===== src/rtl/pipe_skid_stage.sv =====
// pipe_skid_stage: ready/valid pipeline register with synchronous flush.
//
// SKID=1 selects a two-entry skid buffer. In this mode in_ready depends only
// on registered state, so a downstream stall never reaches upstream
// combinationally. SKID=0 selects a single register, and its in_ready is
// combinational from out_ready.
//
// Ports:
//   clk        clock, rising edge
//   rst        synchronous reset, active low
//   flush      synchronous flush; drops all held entries
//   in_valid   upstream offers in_data
//   in_ready   stage can accept this cycle
//   in_data    upstream payload
//   out_valid  out_data holds a valid entry
//   out_ready  downstream accepts this cycle
//   out_data   head payload
//   count      entries held (0..2 with SKID=1, 0..1 with SKID=0)
module pipe_skid_stage #(
  parameter int unsigned WIDTH = 64,
  parameter int unsigned SKID  = 1
) (
  input  logic             clk,
  input  logic             rst,
  input  logic             flush,
  input  logic             in_valid,
  output logic             in_ready,
  input  logic [WIDTH-1:0] in_data,
  output logic             out_valid,
  input  logic             out_ready,
  output logic [WIDTH-1:0] out_data,
  output logic [1:0]       count
);

  localparam logic [1:0] StEmpty = 2'd0;
  localparam logic [1:0] StOne   = 2'd1;
  localparam logic [1:0] StFull  = 2'd2;

  logic [1:0]       state_q, state_d;
  logic [WIDTH-1:0] main_q, main_d;
  // Second entry. It is only ever loaded in skid mode; with SKID=0 it stays
  // at zero and synthesis removes it.
  logic [WIDTH-1:0] skid_q, skid_d;
  logic             accept, fire;

  assign out_valid = (state_q != StEmpty);
  assign out_data  = main_q;
  // The encoding is chosen so that the state value equals the number of
  // held entries.
  assign count     = state_q;

  if (SKID != 0) begin : g_ready_skid
    assign in_ready = rst & (state_q != StFull);
  end else begin : g_ready_reg
    assign in_ready = rst & (~out_valid | out_ready);
  end

  assign accept = in_valid & in_ready;
  assign fire   = out_valid & out_ready;

  always_comb begin
    state_d = state_q;
    main_d  = main_q;
    skid_d  = skid_q;
    if (flush) begin
      // A concurrent accept is dropped. A concurrent fire was already
      // presented downstream this cycle.
      state_d = StEmpty;
      main_d  = '0;
      skid_d  = '0;
    end else if (SKID != 0) begin
      case (state_q)
        StEmpty: begin
          if (accept) begin
            main_d  = in_data;
            state_d = StOne;
          end
        end
        StOne: begin
          if (accept && fire) begin
            main_d = in_data;
          end else if (accept) begin
            skid_d  = in_data;
            state_d = StFull;
          end else if (fire) begin
            state_d = StEmpty;
          end
        end
        StFull: begin
          if (fire) begin
            main_d  = skid_q;
            state_d = StOne;
          end
        end
        default: state_d = StEmpty;
      endcase
    end else begin
      if (accept) begin
        main_d  = in_data;
        state_d = StOne;
      end else if (fire) begin
        state_d = StEmpty;
      end
    end
  end

  always_ff @(posedge clk) begin
    if (!rst) begin
      state_q <= StEmpty;
      main_q  <= '0;
      skid_q  <= '0;
    end else begin
      state_q <= state_d;
      main_q  <= main_d;
      skid_q  <= skid_d;
    end
  end

endmodule


===== config.mk =====
export PLATFORM = asap7
export DESIGN_NAME = pipe_skid_stage
export DESIGN_NICKNAME = d
export VERILOG_FILES = /design/src/rtl/pipe_skid_stage.sv
export SDC_FILE = /design/constraint.sdc
export NUM_CORES = 1
export LEC_CHECK = 0
export ABC_AREA = 1
export BUFFER_PORTS_ARGS = -buffer_cell BUFx4_ASAP7_75t_R
export CORE_UTILIZATION = 55
export CORNER = WC
export DETAILED_ROUTE_END_ITERATION = 10
export GPL_TIMING_DRIVEN = 1
export PLACE_DENSITY = 0.9
export SYNTH_ARGS = -nofsm -noshare
export SYNTH_HDL_FRONTEND = slang
export SYNTH_SLANG_ARGS = --single-unit

===== constraint.sdc =====
# times in ps, capacitances in fF
create_clock -name clk -period 458 [get_ports clk]
set_input_delay 45.8 -clock clk [delete_from_list [all_inputs] [get_ports clk]]
set_output_delay 45.8 -clock clk [all_outputs]
set_load 1 [all_outputs]

# ---- After elaboration in Yosys (flattened, before gate mapping)
# Cells that the tools add are included.
dict set report word_totals {
  input_bits 69
  register_bits 130
  output_inout_bits 68
  word_cells 34
}
dict set report op_classes {
  n_reduce_logical 8
  eq_ne 8
  muxes 10
  bitwise_logic 5
}
# cell n
set op_table {}
lappend op_table {{$mux W64} 3}
lappend op_table {{$pmux W64 S3} 1}
lappend op_table {{$mux W2} 5}
lappend op_table {{$ne A2 B2 Y1 const B} 5}
lappend op_table {{$reduce_and A4 Y1} 2}
lappend op_table {{$pmux W2 S3} 1}
lappend op_table {{$and A1 B1 Y1} 3}
lappend op_table {{$ne A3 B3 Y1 const B} 1}
lappend op_table {{$reduce_and A3 Y1} 1}
lappend op_table {{$reduce_bool A3 Y1} 1}
lappend op_table {{$eq A2 B1 Y1 const B} 1}
lappend op_table {{$eq A2 B2 Y1 const B} 1}
lappend op_table {{$logic_not A2 Y1} 1}
lappend op_table {{$not A1 Y1} 2}
lappend op_table {{$reduce_bool A2 Y1} 1}
lappend op_table {{$reduce_or A2 Y1} 1}
lappend op_table {{$logic_and A1 B1 Y1} 1}

# ---- Logic depth before layout (Yosys ltp)
# Gate-level depths: netlist (run 1).
dict set report logic_depth {
  ltp_word 6
  depth_mapped 9
  ltp_nobuf 6
}

# ---- Worst setup path before layout (run 1)
# No wires, ideal clock.
dict set report synth_path {
  path_type {reg2reg}
  from {register state_q[0], in the netlist count[0]}
  to {register main_q[24], in the netlist out_data[24]}
  path_slack_ps 92.4
  required_ps 428.1
  period_less_slack_ps 365.6
  t_arrival_ps 335.8
  n_path_buf 3
  stages_incl_launch_ff 8
  setup_ps 29.9
  cell_sequence {DFFHQNx1 BUFx2 MAJx2 INVx1 BUFx3 BUFx2 OAI21x1 AOI21x1}
}
dict set report synth_between {
  elab_chain_len 6
  elab_cells_between_ends 15
  classes_between {eq/ne (6); mux (1); bitwise (3); reduce/logical (5)}
}
# item line_no
set synth_lines {}
lappend synth_lines {{start: declaration} 39} ;# logic [1:0] state_q, state_d;
lappend synth_lines {{start signal: assignment} 109} ;# state_q <= StEmpty;
lappend synth_lines {{start signal: assignment} 113} ;# state_q <= state_d;
lappend synth_lines {{$ne A2 B2 Y1} 53} ;# assign in_ready = rst & (state_q != StFull);
lappend synth_lines {{$and A1 B1 Y1} 53}
lappend synth_lines {{$and A1 B1 Y1} 58} ;# assign accept = in_valid & in_ready;
lappend synth_lines {{$logic_and A1 B1 Y1} 80} ;# if (accept && fire) begin
lappend synth_lines {{$ne A2 B2 Y1 (no line)} --}
lappend synth_lines {{$reduce_and A4 Y1 (no line)} --}
lappend synth_lines {{end signal: assignment} 114} ;# main_q <= main_d;
lappend synth_lines {{end: declaration} 40} ;# logic [WIDTH-1:0] main_q, main_d;
# Parallel ways exist; a longest one is shown, timed or not.
# A chain may end at the register's enable or synchronous reset.

# ---- Worst setup path after layout (run 1)
dict set report layout_path {
  from {register state_q[0], in the netlist count[0]}
  to {output port count[0]}
}
# item line_no
set layout_lines {}
lappend layout_lines {{end: declaration} 32} ;# output logic [1:0] count
# No word-level cell between the ends.

==> results.ini, run 1 <==
[synth]
synth_fp_nets = 947
synth-seq-area-share_pct = 33.5
ys_top_cells_by_count = OAI21x1, INVx1, AOI21x1, DFFHQNx1, NAND2x1
ys_types = 16
synth_top_area_share_pct = 33.5
async_reset_ff_share_pct = 0
synth_area_leader_cell = DFFHQNx1
syn_inst = 878
netlist_area_um2 = 113
yosys.cell_count.top_type = OAI21x1
yosys-top-cells-area = DFFHQNx1, OAI21x1, AOI21x1
avgSynthCellArea_um2 = 0.129
ys_warn_count = 1
ys_ff_latch = 130
synthFlopType = DFFHQNx1

[sta]
finalCritPeriodShare_pct = 95.9
fin_skew_ps = 6.93
fin_tns_setup_ps = 0
setup_viol = 0
maxSlewViolCount = 0
fin_hold_ws_ps = 3.94
rsz0062_at_grt = no
tightest_slew_ps = 234
finalHoldViolCount = 0
period_needed_ps = 439
slew-limit-headroom_pct = 26.7
max_freq_mhz = 2280

[die]
initial_core_util_pct = 56.4
fp-row-count = 52
die_h_um = 16.3
die_area_um2 = 267
core-area_um2 = 201
die-width_um = 16.3
num_io_pins = 137

[power]
netSwitchingFraction_pct = 23.8
p_sw_uw = 161
p_per_area_nw_per_um2 = 4760
combPwrFrac_pct = 14.1
p_int_uw = 514
ir_drop_mv = 3.06
leakagePower_nw = 1740
power_frac_seq_pct = 40.1
p_clk_share_pct = 45.8

[placed_design]
io_buffers = 136
hpwl_um = 1510
gp_congestion = 0.541

[drt]
drt_iter0_drc = 95
routed_wl_um = 2370
avgViaCountPerCell = 6.91
wire_per_inst_um = 1.93
first_pass_iters = 4
antenna_left = 0
drcViolationCount = 0
vias = 8455

[setup_path]
r2r-end = skid_q[33]
rrSetupSlack_ps = 25
r2r-start = count[1]
critPathRequiredTime_ps = 412
endpoint = count[0]
crit_path_end_kind = output pin
path_class = register to output pin
critPathLaunch = count[0]
critPathLaunchType = register
path_max_fanout = 41
reg2regPathDepth = 6
worstPathArrival_ps = 393

[run_status]
outcome = completed

[cts]
cts_tree = done
htree_levels = 4
clk_pin_slew_ps = 21
clk_latency_ps = 122
cts_sinks = 130
root_buffer = BUFx4
clockBufferDepth = 2
cts_buffers = 17

[cells_and_area]
fin_nets = 1175
antennaDiodeCount = 0
area_growth_pct = 25.5
fillerInstances = 895
layout-drive-gt1-share_pct = 29.8

[global_routing]
grt_pass1_vias = 8369
gr-total-overflow = 0
grt_usage_pct = 11.2
grt_max_degree = 65
grt_first_pass_wirelength_um = 3950

[flow_run]
maxCapViolCount = 0

[min_path]
hold_class = input port to register

placed cells by master (no fill, tap or decap), drive strengths merged:
cell    netlist  final
BUF          86    324
OAI21       258    258
INV         134    137
AOI21       130    130
DFFHQN      130    130
NAND2        67     67
NAND3        64     64
NOR2          5      5
MAJ           1      1
AO21          1      1
OR3           1      1
OA21          1      1
power groups by stage:
stage               Sequential, mW  Combinational (mW)  Clock (mW)
floorplan                    0.280              0.0534           0
detailed placement           0.280              0.0805           0
CTS                          0.271              0.0951       0.312
finish                       0.271              0.0954       0.310
global route                 0.271              0.0997       0.320
global placement             0.280              0.0799           0
layout make-up:
type | count | area (um2) | area share (%)
clock buffers | 29 | 5.72 | 4.02
flip-flops and latches | 130 | 37.9 | 26.7
multi-input cells | 528 | 62.2 | 43.8
well taps | 104 | 3.03 | 2.13
inverters | 134 | 6.02 | 4.24
repair buffers | 295 | 27.0 | 19.0
clock inverters | 3 | 0.248 | 0.174
through the flow:
stage / worst slack (ps) / cell area (um2) / utilization (%) / cells / total power [mW]
2_1_floorplan: 92.4 / 113 / - / 878 / 0.333
3_3_place_gp: 47.0 / 127 / 63.0 / 1063 / 0.360
3_5_place_dp: 41.7 / 127 / 63.0 / 1063 / 0.360
4_1_cts: 2.68 / 142 / 70.6 / 1221 / 0.678
5_1_grt: 3.99 / 142 / 70.7 / 1223 / 0.691
6_report: 18.9 / 142 / 70.7 / 1223 / 0.677
repair_timing:
item | CTS | global route
hold buffers | 125 | 2
resized for setup | 7 | 2
endpoints found under the setup margin | 2 | 2
endpoints found under the hold margin | 113 | 2
setup buffers | 1 | 0
cells by family (layout without fill, tap and decap cells):
family / count (synthesis) / in the layout / share of synthesized area (%)
adder cells (fa/ha/maj): 1 / 1 / 0.116
buffers and inverters: 220 / 461 / 11.6
AO/OA/AOI/OAI: 390 / 390 / 40.1
flip-flops: 130 / 130 / 33.5
AND/OR/NAND/NOR: 137 / 137 / 14.7
layer usage:
| layer | wire length (um) | share of wire, % | track usage, % |
|---|---|---|---|
| M4 | 222 | 9.4 | 2.83 |
| M2 | 833 | 35 | 24.5 |
| M3 | 1220 | 52 | 23.9 |
| M5 | 88 | 3.7 | 3.36 |
| M7 | 0 | 0 | 0 |
| M6 | 0 | 0 | 0 |
how the worst min path moves through the flow:
| stage | to | slack, ps | depth (start not counted) | start |
|---|---|---|---|---|
| after floorplan | skid_q[54] | 59 | 2 | in_data[54] |
| final | skid_q[18] | 4 | 4 | in_data[18] |
| after CTS | skid_q[33] | 0.2 | 4 | in_data[33] |
| after global placement | out_data[59] | 92 | 3 | out_data[59] |
| after global routing | skid_q[30] | 0.1 | 4 | in_data[30] |
| after detailed placement | out_data[23] | 93 | 3 | out_data[23] |
flip-flops by register name, summed over array words and instances, names as in the netlist:
signal and count:
out_data 64, count 2, skid_q 64
critical path: stages (launching register included):
cell and delay (ps):
DFFHQNx1 82, BUFx2 42, INVx4 14, BUFx8 66
BUFx4 61
Power figures use the tool's default switching activity.
==> inputs of run 2 (changes only) <==
- CORE_UTILIZATION: 55 -> 58
- HOLD_SLACK_MARGIN: unset -> 15.0
- PLACE_DENSITY: 0.9 -> 0.93
==> run 2 against run 1 <==
Compared with the run above:
- sequential share of layout area shrank 0.13 points
- first-iteration DRC count grew 46%
- final cell count grew 0.41%
- fmax shrank 0.96%
- combinational power grew 2%
- flip-flop and latch count is the same
- clock power is essentially flat
- hold slack gained 20 ps
- register-to-register slack lost 10 ps
- critical endpoint is now skid_q[28]
- highest routed layer unchanged
==> results.ini, run 2 (synthesis gave the netlist of run 1 again) <==
[global_routing]
gr-total-overflow = 0  ; unchanged
grt_usage_pct = 12.1  ; was 11.2%
grt_max_degree = 65  ; unchanged
grt_first_pass_wirelength_um = 4080  ; was 3950 um
grt_pass1_vias = 8451  ; was 8369

[cts]
clk_latency_ps = 123  ; was 122 ps
cts_tree = done  ; unchanged
cts_buffers = 17  ; unchanged
htree_levels = 4  ; unchanged
cts_sinks = 130  ; unchanged
clockBufferDepth = 2  ; unchanged
clk_pin_slew_ps = 24  ; was 21 ps
root_buffer = BUFx4  ; unchanged
postCtsSetupBuffers = 0  ; was 1

[sta]
finalHoldViolCount = 0  ; unchanged
tightest_slew_ps = 231  ; was 234 ps
setup_viol = 0  ; unchanged
slew-limit-headroom_pct = 27.9  ; was 26.7%
fin_skew_ps = 7.18  ; was 6.93 ps
maxSlewViolCount = 0  ; unchanged
finalCritPeriodShare_pct = 96.8  ; was 95.9%
rsz0062_at_grt = no  ; unchanged
period_needed_ps = 443  ; was 439 ps
fin_tns_setup_ps = 0  ; unchanged
max_freq_mhz = 2260  ; was 2280 MHz

[drt]
drt_iter0_drc = 139  ; was 95
antenna_left = 0  ; unchanged
avgViaCountPerCell = 7.08  ; was 6.91
first_pass_iters = 4  ; unchanged
dr_wl_m4_um = 249  ; was 222 um
vias = 8690  ; was 8455
drcViolationCount = 0  ; unchanged
wl_m2_um = 818  ; was 833 um
routed_wl_um = 2470  ; was 2370 um
dr_wl_m3_um = 1310  ; was 1220 um
wire_per_inst_um = 2.01  ; was 1.93 um

[die]
num_io_pins = 137  ; unchanged
fp-row-count = 51  ; was 52
die_h_um = 16.0  ; was 16.3 um
die-width_um = 16.0  ; was 16.3 um
initial_core_util_pct = 59.0  ; was 56.4%
core-area_um2 = 192  ; was 201 um2
die_area_um2 = 255  ; was 267 um2

[cells_and_area]
fin_nets = 1182  ; was 1175
antennaDiodeCount = 0  ; unchanged
layout_commonest_cell = OAI21x1  ; unchanged
area_growth_pct = 26.2  ; was 25.5%
final_util_pct = 74.4  ; was 70.7%
layout_common_cells = OAI21x1, BUFx4, BUFx2  ; unchanged
layout-drive-gt1-share_pct = 30.3  ; was 29.8%

[setup_path]
path_class = register to register  ; was register to output pin
worstPathArrival_ps = 536  ; was 393 ps
critPathLaunchType = register  ; unchanged
cp_slowest_cell = DFFHQNx3  ; was DFFHQNx1
path_cells = INVx3 > AOI21x1 > NAND2x1 > BUFx6f > OAI21x1 > AOI21x1  ; was BUFx2 > INVx4 > BUFx8 > BUFx4
critPathRequiredTime_ps = 551  ; was 412 ps
crit_top_cell = AOI21x1
slowest_delay_ps = 131  ; was 82 ps
path_max_fanout = 64  ; was 41
crit_path_end_kind = register  ; was output pin

[power]
p_per_area_nw_per_um2 = 4770  ; was 4760 nW/um2
leakagePower_nw = 1770  ; was 1740 nW
ir_drop_mv = 2.52  ; was 3.06 mV

[min_path]
hold_class = input port to register  ; unchanged

[placed_design]
io_buffers = 136  ; unchanged
hpwl_um = 1520  ; was 1510 um
gp_congestion = 0.553  ; was 0.541

[flow_run]
maxCapViolCount = 0  ; unchanged

[run_status]
outcome = completed  ; unchanged

-- run 2: path summary, 6_finish.rpt --
check | from | endpoint | slack (ps) | depth (start not counted)
worst min register to register | out_data[23] | out_data[23] | 93 | 3
worst max register to register | count[1] | skid_q[28] | 15 | 6
worst max-delay path | count[1] | skid_q[28] | 15 | 6
worst min-delay path | in_data[50] | out_data[50] | 24 | 6
-- run 2: layout make-up --
type	instances	area [um2]
fillers	777	49.0
repair buffers	302	27.6
multi-input cells	528	62.2
clock inverters	3	0.219
inverters	134	6.02
clock buffers	29	5.80
well taps	102	2.97
flip-flops and latches	130	37.9
-- run 2: where the power goes --
part / total [mW] / switching [mW] / internal [mW] / leakage (nW)
registers: 0.271 / 0.00102 / 0.270 / 330
logic: 0.0970 / 0.0539 / 0.0418 / 1310
clock network: 0.313 / 0.107 / 0.206 / 122
total: 0.681 / 0.161 / 0.518 / 1770
-- run 2: timing repair --
| action | 4_1_cts | 5_1_grt |
|---|---|---|
| hold buffers | 133 | 0 |
| setup endpoints to repair | 1 | 1 |
| resized for setup | 5 | 1 |
| hold endpoints to repair | 129 | 0 |
-- run 2: metrics by stage --
step | power [mW] | cell area, um2 | cells | setup slack, ps | hold slack, ps
2_1_floorplan | 0.333 | 113 | 878 | 92.4 | 59.1
3_3_place_gp | 0.360 | 127 | 1063 | 48.8 | 92.5
3_5_place_dp | 0.361 | 127 | 1063 | 42.0 | 93.2
4_1_cts | 0.680 | 143 | 1228 | 11.0 | 21.0
5_1_grt | 0.694 | 143 | 1228 | 2.35 | 19.3
6_report | 0.681 | 143 | 1228 | 14.6 | 24.1
-- run 2: routing by layer --
metal	track usage [%]	part of all wire (%)	vias up
M3	25.7	53	561
M2	25.9	33	4667
M1	-	-	3351
M6	0	0	0
M4	3.52	10	111
M5	3.28	3.5	0
M7	0	0	-
-- run 2: critical path, delay by kind of cell, from the launching register on --
| kind | cells | cell delay, ps |
|---|---|---|
| buffers and inverters | 2 | 124 |
| and+or+nand+nor | 1 | 33 |
| DFF | 1 | 131 |
| AOI/OAI and AO/OA | 3 | 93 |
==> inputs of run 3 (changes only) <==
- ABC_AREA: 1 -> unset
- ABC_CLOCK_PERIOD_IN_PS: unset -> 458
- CORE_UTILIZATION: 58 -> 57
==> run 3 against run 2 <==
Compared with the run above:
- global-route usage is 0.56 points lower
- die area is 12% lower
- largest power group unchanged
- flip-flop and latch count stayed put
- via count is 9.8% lower
- largest cell class unchanged
- sequential power hardly changed
- critical path type is now register to output pin
- register-to-register slack better by 28 ps
- synthesized cell count is 8.2% lower
==> results.ini, run 3 <==
[run_status]
outcome = completed  ; unchanged

[global_routing]
grt_first_pass_wirelength_um = 3410  ; was 4080 um
grt_usage_pct = 11.5  ; was 12.1%
gr-total-overflow = 0  ; unchanged
grt_max_degree = 69  ; was 65
grt_pass1_vias = 7321  ; was 8451

[cts]
cts_tree = done  ; unchanged
cts_buffers = 17  ; unchanged
cts_sinks = 130  ; unchanged
clk_latency_ps = 122  ; was 123 ps
root_buffer = BUFx4  ; unchanged
htree_levels = 4  ; unchanged
clockBufferDepth = 2  ; unchanged
clk_pin_slew_ps = 20  ; was 24 ps

[setup_path]
critPathLaunch = count[0]  ; was count[1]
worstPathArrival_ps = 398  ; was 536 ps
endpoint = in_ready  ; was skid_q[28]
critPathRequiredTime_ps = 412  ; was 551 ps
r2r-end = skid_q[41]  ; was skid_q[28]
r2r-start = count[0]  ; was count[1]
reg2regPathDepth = 4  ; was 6
path_max_fanout = 17  ; was 64
critPathLaunchType = register  ; unchanged
path_class = register to output pin  ; was register to register
crit_path_end_kind = output pin  ; was register
rrSetupSlack_ps = 42  ; was 15 ps

[die]
core-area_um2 = 164  ; was 192 um2
num_io_pins = 137  ; unchanged
die_area_um2 = 225  ; was 255 um2
die_h_um = 15.0  ; was 16.0 um
fp-row-count = 47  ; was 51
initial_core_util_pct = 58.6  ; was 59.0%
die-width_um = 15.0  ; was 16.0 um

[drt]
vias = 7838  ; was 8690
dr_wl_m3_um = 1090  ; was 1310 um
dr_wl_m4_um = 220  ; was 249 um
antenna_left = 0  ; unchanged
top_layer_used = M6  ; was M5
wire_per_inst_um = 1.99  ; was 2.01 um
first_pass_iters = 5  ; was 4
wl_m2_um = 725  ; was 818 um
avgViaCountPerCell = 7.24  ; was 7.08
drt_iter0_drc = 239  ; was 139
drcViolationCount = 0  ; unchanged
routed_wl_um = 2160  ; was 2470 um

[cells_and_area]
layout_common_cells = BUFx2, BUFx4, INVx1  ; was OAI21x1, BUFx4, BUFx2
final_util_pct = 71.9  ; was 74.4%
layout_commonest_cell = BUFx2  ; was OAI21x1
multi_input_area_um2 = 40.0  ; was 62.2 um2
fin_nets = 1046  ; was 1182
layout-drive-gt1-share_pct = 46.7  ; was 30.3%
antennaDiodeCount = 0  ; unchanged
area_growth_pct = 22.7  ; was 26.2%
final_cell_area_um2 = 118  ; was 143 um2
regArea_um2 = 37.9  ; unchanged
fillerInstances = 699  ; was 777
final_cells = 1083  ; was 1228

[sta]
max_freq_mhz = 2250  ; was 2260 MHz
period_needed_ps = 444  ; was 443 ps
finalCritPeriodShare_pct = 96.9  ; was 96.8%
worst_slack_ps = 14.1  ; was 14.6 ps
maxSlewViolCount = 0  ; unchanged
fin_skew_ps = 7.41  ; was 7.18 ps
rsz0062_at_grt = no  ; unchanged
setup_viol = 0  ; unchanged
slew-limit-headroom_pct = 34.9  ; was 27.9%
finalHoldViolCount = 0  ; unchanged
tightest_slew_ps = 208  ; was 231 ps

[synth]
ys_types = 18  ; was 16
netlist_area_um2 = 96.4  ; was 113 um2
synthSimpleGateAreaFrac_pct = 13.9  ; was 14.7%
ys_warn_count = 1  ; unchanged
synth_top_area_share_pct = 39.3  ; was 33.5%
synth-seq-area-share_pct = 39.3  ; was 33.5%
synth_comb_area_leader = compound AO/OA/AOI/OAI gates  ; unchanged
synth_compound_gate_area_share_pct = 27.5  ; was 40.1%
synthFlopType = DFFHQNx1  ; unchanged
yosys.cell_count.top_type = INVx1  ; was OAI21x1
syn_inst = 806  ; was 878
yosys-top-cells-area = DFFHQNx1, OA211x2, AO21x1  ; was DFFHQNx1, OAI21x1, AOI21x1
avgSynthCellArea_um2 = 0.120  ; was 0.129 um2
synthAdderAreaFrac_pct = 0  ; was 0.116%
synth_xor_area_share_pct = 0  ; unchanged
synth_fp_nets = 875  ; was 947
ys_top_cells_by_count = INVx1, AO21x1, DFFHQNx1  ; was OAI21x1, INVx1, AOI21x1, DFFHQNx1, NAND2x1
synth_area_leader_cell = DFFHQNx1  ; unchanged
async_reset_ff_share_pct = 0  ; unchanged
ys_ff_latch = 130  ; unchanged

[placed_design]
place_area_um2 = 103  ; was 127 um2
dp_slack_ps = 51.3  ; was 42.0 ps
io_buffers = 136  ; unchanged
dp_cells = 917  ; was 1063
hpwl_um = 1220  ; was 1520 um
gp_congestion = 0.546  ; was 0.553

[min_path]
hold_class = input port to register  ; unchanged

[flow_run]
maxCapViolCount = 0  ; unchanged

[power]
ir_drop_mv = 2.31  ; was 2.52 mV
p_per_area_nw_per_um2 = 5350  ; was 4770 nW/um2
leakagePower_nw = 1750  ; was 1770 nW

==> run 3: cell types whose count changed in the layout (fill, tap and decap cells not counted), moves of 4 or more <==
cell / before / now
AND2x2: 0 / 6
AND4x1: 0 / 64
AO21x1: 1 / 130
AOI21x1: 130 / 0
BUFx2: 135 / 143
BUFx3: 9 / 5
BUFx5: 7 / 2
BUFx6f: 15 / 6
NAND3x1: 64 / 0
NOR2x1: 5 / 1
OA211x2: 0 / 128
OAI21x1: 258 / 1
==> run 3: worst min path at each step <==
stage / from / to / depth (start not counted) / slack (ps)
after floorplan: out_ready / count[1] / 2 / 66
after global placement: out_ready / count[1] / 3 / 106
after detailed placement: out_ready / count[1] / 3 / 106
after CTS: out_ready / count[1] / 5 / 27
after global routing: out_ready / count[1] / 5 / 25
final: out_ready / count[1] / 5 / 30
==> run 3: repair_timing <==
item                       in CTS  in global routing
gates resized for setup         5                  6
setup endpoints to repair       3                  2
hold endpoints to repair       65                  0
setup buffers                   1                  2
hold buffers                  130                  0
pin swaps                       0                  1
cloned                          0                  2
==> run 3: metal layers <==
layer | up-vias | GRT usage (%)
M3 | 615 | 23.7
M2 | 4079 | 24.4
M7 | - | 0
M6 | 0 | 0
M4 | 125 | 3.01
M5 | 2 | 4.81
M1 | 3017 | -
==> run 3: logic make-up (layout without fill, tap and decap cells) <==
family	count (synthesis)	count (layout)
buffers and inverters	274	457
AOI/OAI and AO/OA	260	260
and+or+nand+nor	142	142
DFF	130	130
==> run 3: per-stage QoR <==
stage | hold slack, ps | TNS [ps] | power [mW]
2_1_floorplan | 65.8 | 0 | 0.321
3_3_place_gp | 106 | 0 | 0.341
3_5_place_dp | 106 | 0 | 0.341
4_1_cts | 26.7 | -28.1 | 0.631
5_1_grt | 25.4 | 0 | 0.646
6_report | 29.7 | 0 | 0.632
==> run 3: area by class of cell <==
type	instances	area share (%)
Timing Repair Buffer	293	22.3
Clock buffer	31	4.57
Multi-Input combinational cell	402	33.8
Sequential cell	130	32.1
Inverter	133	4.95
Tap cell	94	2.32
==> run 3: worst max-delay path: stages (launching register included) <==
cell and delay, ps:
DFFHQNx3 128, NAND2x2 42, BUFx16f 41, AND2x2 31
BUFx4 33
==> run 3: where the power goes <==
part / switching, mW / internal (mW)
clock: 0.0999 / 0.184
sequential: 0.00168 / 0.271
combinational: 0.0308 / 0.0432
total: 0.132 / 0.498
